<file path="src/rtl/lr35902_joy_matrix.sv">
`default_nettype none
// ============================================================================
// Module      : lr35902_joy_matrix
// Description : Joypad front end for the P1/FF00 register. Synchronises and
//               debounces the eight raw button pins, then emulates the DMG
//               2x4 key matrix driving p10..p13 (active-low) according to the
//               p14 (directions) / p15 (buttons) select lines.
// Ports       : clk      - system clock
//               reset    - synchronous, active-high reset
//               btn_n    - raw pins, active-low, asynchronous
//                          [0]Right [1]Left [2]Up [3]Down
//                          [4]A [5]B [6]Select [7]Start
//               p14/p15  - direction / button group select, active-low
//               p10..p13 - matrix lines, active-low, registered
//               pressed  - debounced state, active-high, btn_n bit order
// Revision    : 1.0 - initial release
// ============================================================================
module lr35902_joy_matrix #(
   parameter int DEB_CYCLES    = 4096,
   parameter bit MASK_OPPOSITE = 1'b1
) (
   input  logic       clk,
   input  logic       reset,
   input  logic [7:0] btn_n,
   input  logic       p14,
   input  logic       p15,
   output logic       p10,
   output logic       p11,
   output logic       p12,
   output logic       p13,
   output logic [7:0] pressed
);

   localparam logic [15:0] C_LAST = 16'(DEB_CYCLES - 1);

   logic [7:0] r_s1;
   logic [7:0] r_s2;
   logic [7:0] w_stable;
   logic [3:0] w_dir_eff;
   logic [3:0] r_p1;

   // Two-flop synchroniser; reset to "released".
   always_ff @(posedge clk) begin
      if (reset) begin
         r_s1 <= 8'hFF;
         r_s2 <= 8'hFF;
      end else begin
         r_s1 <= btn_n;
         r_s2 <= r_s1;
      end
   end

   // Per-pin debouncer: a new level must be seen DEB_CYCLES consecutive
   // cycles at the synchroniser output. Any return to the accepted level
   // restarts the count, so the counter never exceeds C_LAST.
   for (genvar i = 0; i < 8; i++) begin : g_deb
      logic        r_bit;
      logic [15:0] r_cnt;

      always_ff @(posedge clk) begin
         if (reset) begin
            r_bit <= 1'b1;
            r_cnt <= 16'd0;
         end else if (r_s2[i] == r_bit) begin
            r_cnt <= 16'd0;
         end else if (r_cnt == C_LAST) begin
            r_bit <= r_s2[i];
            r_cnt <= 16'd0;
         end else begin
            r_cnt <= r_cnt + 16'd1;
         end
      end

      assign w_stable[i] = r_bit;
   end

   assign pressed = ~w_stable;

   // Physically impossible opposite-direction pairs are reported as neither
   // key pressed on the matrix; the debug vector is left untouched.
   if (MASK_OPPOSITE) begin : g_mask
      assign w_dir_eff[0] = pressed[0] & ~pressed[1];
      assign w_dir_eff[1] = pressed[1] & ~pressed[0];
      assign w_dir_eff[2] = pressed[2] & ~pressed[3];
      assign w_dir_eff[3] = pressed[3] & ~pressed[2];
   end else begin : g_nomask
      assign w_dir_eff = pressed[3:0];
   end

   // Matrix lines: with both groups selected the result is the wired-AND of
   // the two groups. Selects come from the same clock domain.
   always_ff @(posedge clk) begin
      if (reset) begin
         r_p1 <= 4'hF;
      end else begin
         for (int n = 0; n < 4; n++) begin
            r_p1[n] <= ~((~p14 & w_dir_eff[n]) | (~p15 & pressed[n+4]));
         end
      end
   end

   assign p10 = r_p1[0];
   assign p11 = r_p1[1];
   assign p12 = r_p1[2];
   assign p13 = r_p1[3];

endmodule
`default_nettype wire

</file>
<file path="config.mk">
export PLATFORM = ihp-sg13g2
export DESIGN_NAME = lr35902_joy_matrix
export DESIGN_NICKNAME = d
export VERILOG_FILES = /design/src/rtl/lr35902_joy_matrix.sv
export SDC_FILE = /design/constraint.sdc
export NUM_CORES = 1
export LEC_CHECK = 0
export BUFFER_PORTS_ARGS = -buffer_cell sg13g2_buf_2
export CORE_MARGIN = 24
export CORE_UTILIZATION = 30
export CTS_CLUSTER_SIZE = 8
export DETAILED_ROUTE_END_ITERATION = 10
export PLACE_DENSITY = 0.47
export SYNTH_ARGS = -nofsm -noshare
export SYNTH_HDL_FRONTEND = slang
export SYNTH_SLANG_ARGS = --single-unit
</file>
<file path="constraint.sdc">
create_clock -name clk -period 1.4 [get_ports clk]
set_input_delay 0.14 -clock clk [delete_from_list [all_inputs] [get_ports clk]]
set_output_delay 0.14 -clock clk [all_outputs]
set_load 0.01 [all_outputs]
</file>
==> results of run 1 <==
==> layout by cell type, fill, tap and decap left out, drive strengths merged <==
cell type / synthesis / layout
nor2b: 3 / 3
nand4: 27 / 27
nand3b: 1 / 1
xor2: 35 / 35
or2: 22 / 22
or4: 8 / 8
and4: 8 / 8
dlygate4sd3: 0 / 9
o21ai: 29 / 29
xnor2: 72 / 72
or3: 14 / 14
nor2: 130 / 130
mux2: 4 / 4
tiehi: 1 / 156
buf: 47 / 111
nor3: 26 / 26
nor4: 21 / 21
and3: 4 / 4
and2: 9 / 9
nand3: 47 / 47
inv: 35 / 39
a21o: 7 / 7
nand2: 38 / 38
dfrbpq: 156 / 156
a21oi: 15 / 15
nand2b: 4 / 4
==> worst paths after layout <==
kind         slack [ns]                      endpoint                          from
max                0.18  g_deb[4].r_cnt[4]$_SDFF_PP0_  g_deb[4].r_cnt[0]$_SDFF_PP0_
min                0.03            r_s2[3]$_SDFF_PP1_                         reset
max reg2reg        0.18  g_deb[4].r_cnt[4]$_SDFF_PP0_  g_deb[4].r_cnt[0]$_SDFF_PP0_
min reg2reg        0.28            r_s2[2]$_SDFF_PP1_            r_s1[2]$_SDFF_PP1_
==> state kept, by name, summed over array words and instances, names as in the netlist <==
signal	flops
g_deb.r_cnt	128
g_deb.r_bit	8
r_s1	8
r_s2	8
r_p1	4
==> layer usage <==
metal	vias to the layer above	track usage
Metal3	29	0.0672
Metal5	-	0
Metal4	0	0
Metal1	2976	-
Metal2	2229	0.0924
==> worst max-delay path, cell delays in order (launching register included) <==
cell      delay, ns
dfrbpq_1       0.24
nand4_1        0.14
or4_1          0.29
o21ai_1        0.16
buf_1          0.20
nor2_1         0.07
==> cells by family after synthesis <==
| kind of cell | count (synthesis) |
|---|---|
| compound gates | 51 |
| xor+xnor | 107 |
| buf+inv | 82 |
| flops | 156 |
| mux | 4 |
| other cells | 1 |
| simple gates | 362 |
==> power by group through the flow <==
stage          clock network, mW  registers (mW)  logic, mW
2_1_floorplan                  0            6.03     0.0957
3_3_place_gp                   0            6.03      0.120
3_5_place_dp                   0            6.03      0.119
4_1_cts                     4.99            5.98      0.135
5_1_grt                     5.20            5.98      0.159
6_report                    4.87            5.99      0.136
==> timing repair <==
| action | CTS | global route |
|---|---|---|
| hold buffers | 9 | 0 |
| setup endpoints to repair | 0 | 0 |
| endpoints found under the hold margin | 9 | 0 |
==> layout make-up <==
| type | count | share of cell area |
|---|---|---|
| sequential | 156 | 0.463 |
| multi-input combinational | 524 | 0.325 |
| clock buffer | 49 | 0.0912 |
| tie | 156 | 0.0686 |
| timing repair buffer | 71 | 0.0389 |
| inverter | 35 | 0.0115 |
| clock inverter | 4 | 0.00132 |
==> stage by stage <==
step                cells  setup WS, ns
finish                995         0.176
global placement      933         0.186
detailed placement    933         0.170
global route          995        0.0113
CTS                   995         0.153
floorplan             918         0.233
==> out/qor.yml, run 1 <==
root_buffer: "buf_8"
synth_top_area_frac: 0.558
clockBufferDepth: 3
syn_to_final_growth_pct: 20.5
worstPathRequired_ns: 1.64
antenna_cells: 0
insertion_delay_ns: 0.37
ctsResizeCount: 0
violations: "max-fanout violations"
dieArea_um2: 68500
finClkSkew_ns: 0.00590
vdd_ir_drop_max_v: 0.00744
finalSetupTns_ns: 0
synth-seq-cells: 156
wl_per_cell_um: 19.4
ff2ff_path_depth: 5
yosysTopAreaCell: "dfrbpq_1"
core.rowCount: 55
route.metal3.wl_um: 8820
p_int_mw: 9.41
grt_pass1_wl_um: 32300
tightestPinTransition_ns: 0.328
die_h_um: 262
synth-simple-area-share: 0.237
hold_depth: 2
syn_area_um2: 13700
fmax_mhz: 817
status: "finished with violations"
period_share: 0.874
pwr-share-seq: 0.545
regArea_um2: 7640
wl_um: 19300
overflow: 0
netlist-cell-type-count: 30
antenna_found_initial: 0
portBuffers: 23
p_comb_frac: 0.012
vias: 5234
io_pins: 24
cellPowerDensity_nw_per_um2: 666
synth_compound_area_frac: 0.0356
fin_area_um2: 16500
setup-violations-final: 0
maxCapViolCount: 0
power.total_mw: 11.0
synth_warnings: 1
hold_viol_final: 0
syn_inst: 763
core-area_um2: 44400
nWellTaps: 0
dp_hpwl_um: 14100
seq_area_frac_synth: 0.558
start_util: 0.308
numCtsBuffers: 49
power.switching_mw: 1.58
min_period_ns: 1.22
final_core_util: 0.372
avgSynthCellArea_um2: 17.9
route.top_layer_used: "Metal4"
die_w_um: 262
power_frac_clock: 0.443
timing.hold.ws_ns: 0.0279
rsz0062_at_grt: "false"
switching_share: 0.144
htree_levels: 5
synth_comb_area_leader: "simple AND/OR/NAND/NOR gates"
fill_cells: 2779
ys.flop_type: "dfrbpq_1"
critical_path_class: "reg -> reg"
synth.most_common_cell: "dfrbpq_1"
critPathArrivalTime_ns: 1.47
grt_max_degree: 17
grt_pass1_vias: 5557
yosys.area_share.xor_xnor: 0.113
crit_path_end_kind: "register"
synth_mux_area_frac: 0.00530
cts_tree: "done"
p_leak_nw: 1820
drv_fanout: 1
drc: 0
place_area_um2: 14800
cts_setup_buffers: 0
drt_iter0_markers: 186
start_kind: "register"
wl_metal2_um: 10400
synth_commonest_cells: "dfrbpq_1, nor2_1, xnor2_1"
multiInputGateArea_um2: 5370
gp_congestion: 0.474
clk_pin_slew_worst_paths_ns: 0.03
drive_gt1_frac: 0.0784
clkSinkCount: 156
vias_per_cell: 5.26
metal4_length_um: 102
nets: 1005
synthTopCellsByArea: "dfrbpq_1, xnor2_1, nor2_1"
dr.pass1.iters: 4
cp_max_fo: 8
ant_nets: 0
grtUsageTotal: 0.0393
holdCritPathClass: "in -> reg"
relSlewSlack: 0.869
drv_slew: 0
Power figures use the tool's default switching activity.
==> run 2, diff against run 1 <==
Settings changed: HOLD_SLACK_MARGIN set to 0.05.
==> out/qor.yml, run 2 (synthesis gave the netlist of run 1 again) <==
clk_pin_slew_worst_paths_ns: 0.03  # about the same
nets: 1008  # +0.30%
regToRegStartpoint: "g_deb[4].r_cnt[0]$_SDFF_PP0_"
die_w_um: 262  # unchanged
hp-start: "r_s1[2]$_SDFF_PP1_"
dp.cells: 933  # unchanged
rr_endpoint: "g_deb[4].r_cnt[4]$_SDFF_PP0_"
grt_max_degree: 17  # unchanged
tightestPinTransition_ns: 0.330  # +0.00192 ns
clkSinkCount: 156  # unchanged
antenna_found_initial: 0  # unchanged
hold_viol_final: 0  # unchanged
status: "finished with violations"
setup_slack_ns: 0.175  # -0.000821 ns
setup-violations-final: 0  # unchanged
mostFrequentLayoutCells: "dfrbpq_1, tiehi, nor2_1"
ctsResizeCount: 0  # unchanged
hold_end: "r_s2[2]$_SDFF_PP1_"
drt_iter0_markers: 187  # +0.54%
maxCapViolCount: 0  # unchanged
htree_levels: 5  # unchanged
fin_area_um2: 16500  # +0.30%
cellPowerDensity_nw_per_um2: 664  # -0.27%
root_buffer: "buf_8"
largest_reg_flops: 128  # unchanged
nWellTaps: 0  # unchanged
crit_path_end_kind: "register"
syn_to_final_growth_pct: 20.8
vias_per_cell: 5.24  # -0.36%
wl_um: 19300  # about the same
dr.pass1.iters: 4  # unchanged
critical_path_class: "reg -> reg"
cp_max_fo: 8  # unchanged
min_period_ns: 1.22  # +0.000821 ns
final_core_util: 0.373  # +0.00110
regMostFlops: "g_deb.r_cnt"
grtUsageTotal: 0.0393  # about the same
drive_gt1_frac: 0.0782  # -0.000236
die_h_um: 262  # unchanged
core-area_um2: 44400  # unchanged
overflow: 0  # unchanged
drv_slew: 0  # unchanged
core.rowCount: 55  # unchanged
power.total_mw: 11.0  # about the same
gp_congestion: 0.474  # unchanged
hold_buffers: 12  # +3
ff2ff_path_depth: 5  # unchanged
insertion_delay_ns: 0.37  # about the same
io_pins: 24  # unchanged
fmax_mhz: 816  # about the same
p_leak_nw: 1820  # -0.11%
clockBufferDepth: 3  # unchanged
grt_pass1_wl_um: 32300  # +0.11%
rsz0062_at_grt: "false"
drv_fanout: 1  # unchanged
dieArea_um2: 68500  # unchanged
cts_tree: "done"
numCtsBuffers: 49  # unchanged
relSlewSlack: 0.868  # about the same
critPathArrivalTime_ns: 1.47  # about the same
finalSetupTns_ns: 0  # unchanged
violations: "max-fanout violations"
antenna_cells: 0  # unchanged
worstPathRequired_ns: 1.64  # about the same
wl_per_cell_um: 19.4  # -0.30%
start_util: 0.308  # unchanged
timing.hold.ws_ns: 0.278  # +0.250 ns
drc: 0  # unchanged
start_kind: "register"
vias: 5231  # -0.057%
grt_pass1_vias: 5569  # +0.22%
holdCritPathClass: "reg -> reg"
period_share: 0.875  # about the same
place_area_um2: 14800  # unchanged
finClkSkew_ns: 0.00580  # -0.000105 ns
vdd_ir_drop_max_v: 0.00744  # about the same
ant_nets: 0  # unchanged
dp_hpwl_um: 14100  # unchanged
final_cells: 998  # +0.30%
portBuffers: 23  # unchanged
cts_setup_buffers: 0  # unchanged
r2r_slack_ns: 0.18  # about the same
hold_depth: 1  # -1
post-place-ws_ns: 0.170  # unchanged
fill_cells: 2777  # -0.072%
-- run 2: cell count changes in the layout (fill, tap and decap cells not counted) --
cell	delta
dlygate4sd3_1	+3
-- run 2: area by class of cell --
cell class                 instances  area [µm²]  share of cell area
inverter                          35         191              0.0115
clock inverter                     4        21.8             0.00132
tie                              156        1130              0.0684
sequential                       156        7640               0.462
timing repair buffer              74         691              0.0418
multi-input combinational        524        5370               0.324
clock buffer                      49        1500              0.0909
-- run 2: power breakdown --
part	total, mW	internal, mW	switching (mW)
logic	0.140	0.0460	0.0937
clock network	4.87	3.39	1.47
registers	5.99	5.98	0.0108
total	11.0	9.41	1.58
-- run 2: critical path, stage by stage, from the launching register on --
cell and delay [ns]:
dfrbpq_1 0.24, nand4_1 0.14, or4_1 0.29, o21ai_1 0.16
buf_1 0.20, nor2_1 0.07
-- run 2: worst max-delay path by stage --
stage | startpoint | end | cells after the start
after global placement | g_deb[2].r_cnt[0]$_SDFF_PP0_ | g_deb[2].r_cnt[15]$_SDFF_PP0_ | 5
after CTS | g_deb[4].r_cnt[0]$_SDFF_PP0_ | g_deb[4].r_cnt[4]$_SDFF_PP0_ | 5
final | g_deb[4].r_cnt[0]$_SDFF_PP0_ | g_deb[4].r_cnt[4]$_SDFF_PP0_ | 5
after global routing | g_deb[5].r_cnt[1]$_SDFF_PP0_ | g_deb[5].r_cnt[15]$_SDFF_PP0_ | 5
after detailed placement | g_deb[4].r_cnt[0]$_SDFF_PP0_ | g_deb[4].r_cnt[2]$_SDFF_PP0_ | 5
after floorplan | g_deb[7].r_cnt[0]$_SDFF_PP0_ | g_deb[7].r_cnt[14]$_SDFF_PP0_ | 8
-- run 2: per-layer routing --
metal,up-vias,global-route usage,wire length (µm)
Metal2,2229,0.0924,10400
Metal1,2982,-,-
Metal4,0,0,73
Metal5,-,0,0
Metal3,20,0.0673,8820
==> run 3, diff against run 2 <==
Settings changed: CORE_ASPECT_RATIO set to 0.8.
==> out/qor.yml, run 3 (synthesis gave the netlist of run 1 again) <==
drv_fanout: 1  # unchanged
maxCapViolCount: 0  # unchanged
clkSinkCount: 156  # unchanged
nets: 1007  # -0.099%
grt_pass1_vias: 5612  # +0.77%
gp_congestion: 0.455  # -4.0%
grt_util_metal3: 0.0731  # +0.00582
cp_max_fo: 7  # -1
grt_use_metal2: 0.0854  # -0.00706
grtUsageTotal: 0.0394  # +0.0000760
antenna_cells: 0  # unchanged
tightestPinTransition_ns: 0.317  # -0.0124 ns
io_pins: 24  # unchanged
crit_path_cell_trace: "nand4_1 > buf_1 > nor4_1 > nand2_1 > mux2_1"
start_kind: "register"
nWellTaps: 0  # unchanged
route.metal3.wl_um: 9590  # +8.7%
timing.hold.ws_ns: 0.102  # -0.177 ns
drive_gt1_frac: 0.0802  # +0.00208
multiInputGateArea_um2: 5370  # unchanged
regMostFlops: "g_deb.r_cnt"
rsz0062_at_grt: "false"
drt_iter0_markers: 145  # -22%
root_buffer: "buf_8"
antenna_found_initial: 0  # unchanged
cp_top_family: "simple AND/OR/NAND/NOR gates"
min_period_ns: 1.22  # -0.000199 ns
grt_use_metal4: 0  # unchanged
vias: 5169  # -1.2%
wl_um: 19400  # +0.42%
syn_to_final_growth_pct: 20.7  # about the same
wl_metal2_um: 9790  # -6.2%
largest_reg_flops: 128  # unchanged
htree_levels: 5  # unchanged
relSlewSlack: 0.873  # +0.00493
hold_viol_final: 0  # unchanged
crit_path_end_kind: "register"
fill_cells: 2790  # +0.47%
critical_path_class: "reg -> reg"
holdCritPathClass: "in -> reg"
p_leak_nw: 1800  # -0.95%
setup-violations-final: 0  # unchanged
power.total_mw: 11.0  # about the same
start_util: 0.310  # +0.00154
die_w_um: 287  # +9.6%
finalSetupTns_ns: 0  # unchanged
die_h_um: 239  # -8.6%
regArea_um2: 7640  # unchanged
ant_nets: 0  # unchanged
insertion_delay_ns: 0.37  # about the same
worstPathRequired_ns: 1.65  # about the same
grt_max_degree: 17  # unchanged
dr.pass1.iters: 4  # unchanged
critical-path-slowest-cell: "nor4_1"
grt_pass1_wl_um: 32500  # +0.45%
clk_pin_slew_worst_paths_ns: 0.03  # about the same
mostFrequentLayoutCells: "dfrbpq_1, tiehi, nor2_1"
numCtsBuffers: 49  # unchanged
dp_hpwl_um: 14200  # +0.44%
portBuffers: 23  # unchanged
core.rowCount: 49  # -11%
max_stage_delay_ns: 0.30  # about the same
drc: 0  # unchanged
clockBufferDepth: 3  # unchanged
finClkSkew_ns: 0.00368  # -0.00212 ns
vias_per_cell: 5.18  # -1.1%
grt-busiest-layer: "Metal2"
period_share: 0.875  # about the same
metal4_length_um: 33  # -55%
cellPowerDensity_nw_per_um2: 665  # +0.17%
drv_slew: 0  # unchanged
status: "finished with violations"
wl_per_cell_um: 19.5  # +0.52%
vdd_ir_drop_max_v: 0.0169  # +130%
fmax_mhz: 816  # about the same
cp_num_buf_inv: 1  # unchanged
cts_tree: "done"
core-area_um2: 44200  # -0.50%
violations: "max-fanout violations"
overflow: 0  # unchanged
critPathArrivalTime_ns: 1.48  # about the same
dieArea_um2: 68600  # +0.19%
## run 3: final cells by class
cell class                      count  area share
Sequential cell                   156       0.462
Multi-Input combinational cell    524       0.324
Clock buffer                       49      0.0910
Tie cell                          156      0.0685
Timing Repair Buffer               73      0.0410
Inverter                           35      0.0115
Clock inverter                      4     0.00132
## run 3: worst paths after layout
kind | startpoint | to | slack [ns] | depth (start not counted)
hold reg to reg | r_s1[7]$_SDFF_PP1_ | r_s2[7]$_SDFF_PP1_ | 0.28 | 1
hold / removal | reset | g_deb[5].r_cnt[11]$_SDFF_PP0_ | 0.10 | 3
setup reg to reg | g_deb[5].r_cnt[1]$_SDFF_PP0_ | g_deb[5].r_cnt[15]$_SDFF_PP0_ | 0.18 | 5
setup / recovery | g_deb[5].r_cnt[1]$_SDFF_PP0_ | g_deb[5].r_cnt[15]$_SDFF_PP0_ | 0.18 | 5
## run 3: layer usage
layer,part of all wire,vias to the layer above
Metal5,0,-
Metal4,0.0017,0
Metal3,0.49,14
Metal2,0.50,2185
Metal1,-,2970
## run 3: repair_timing
action | 4_1_cts | 5_1_grt
resized for setup | 0 | 0
hold buffers | 11 | 0
setup buffers | 0 | 0
endpoints found under the hold margin | 12 | 0
## run 3: through the flow
step	worst slack (ns)	area [µm²]	util	instances
2_1_floorplan	0.233	14800	-	918
3_3_place_gp	0.188	14800	0.336	933
3_5_place_dp	0.183	14800	0.336	933
4_1_cts	0.165	16500	0.374	997
5_1_grt	0.0340	16500	0.374	997
6_report	0.175	16500	0.374	997
## run 3: tightest hold or removal path: stages
cell and delay [ns]:
buf_2 0.10, nor2_1 0.11, nor2b_1 0.09
## run 3: power breakdown
part | internal, mW | switching [mW] | total, mW
registers | 5.98 | 0.0103 | 5.99
logic | 0.0446 | 0.0920 | 0.137
clock network | 3.39 | 1.49 | 4.88
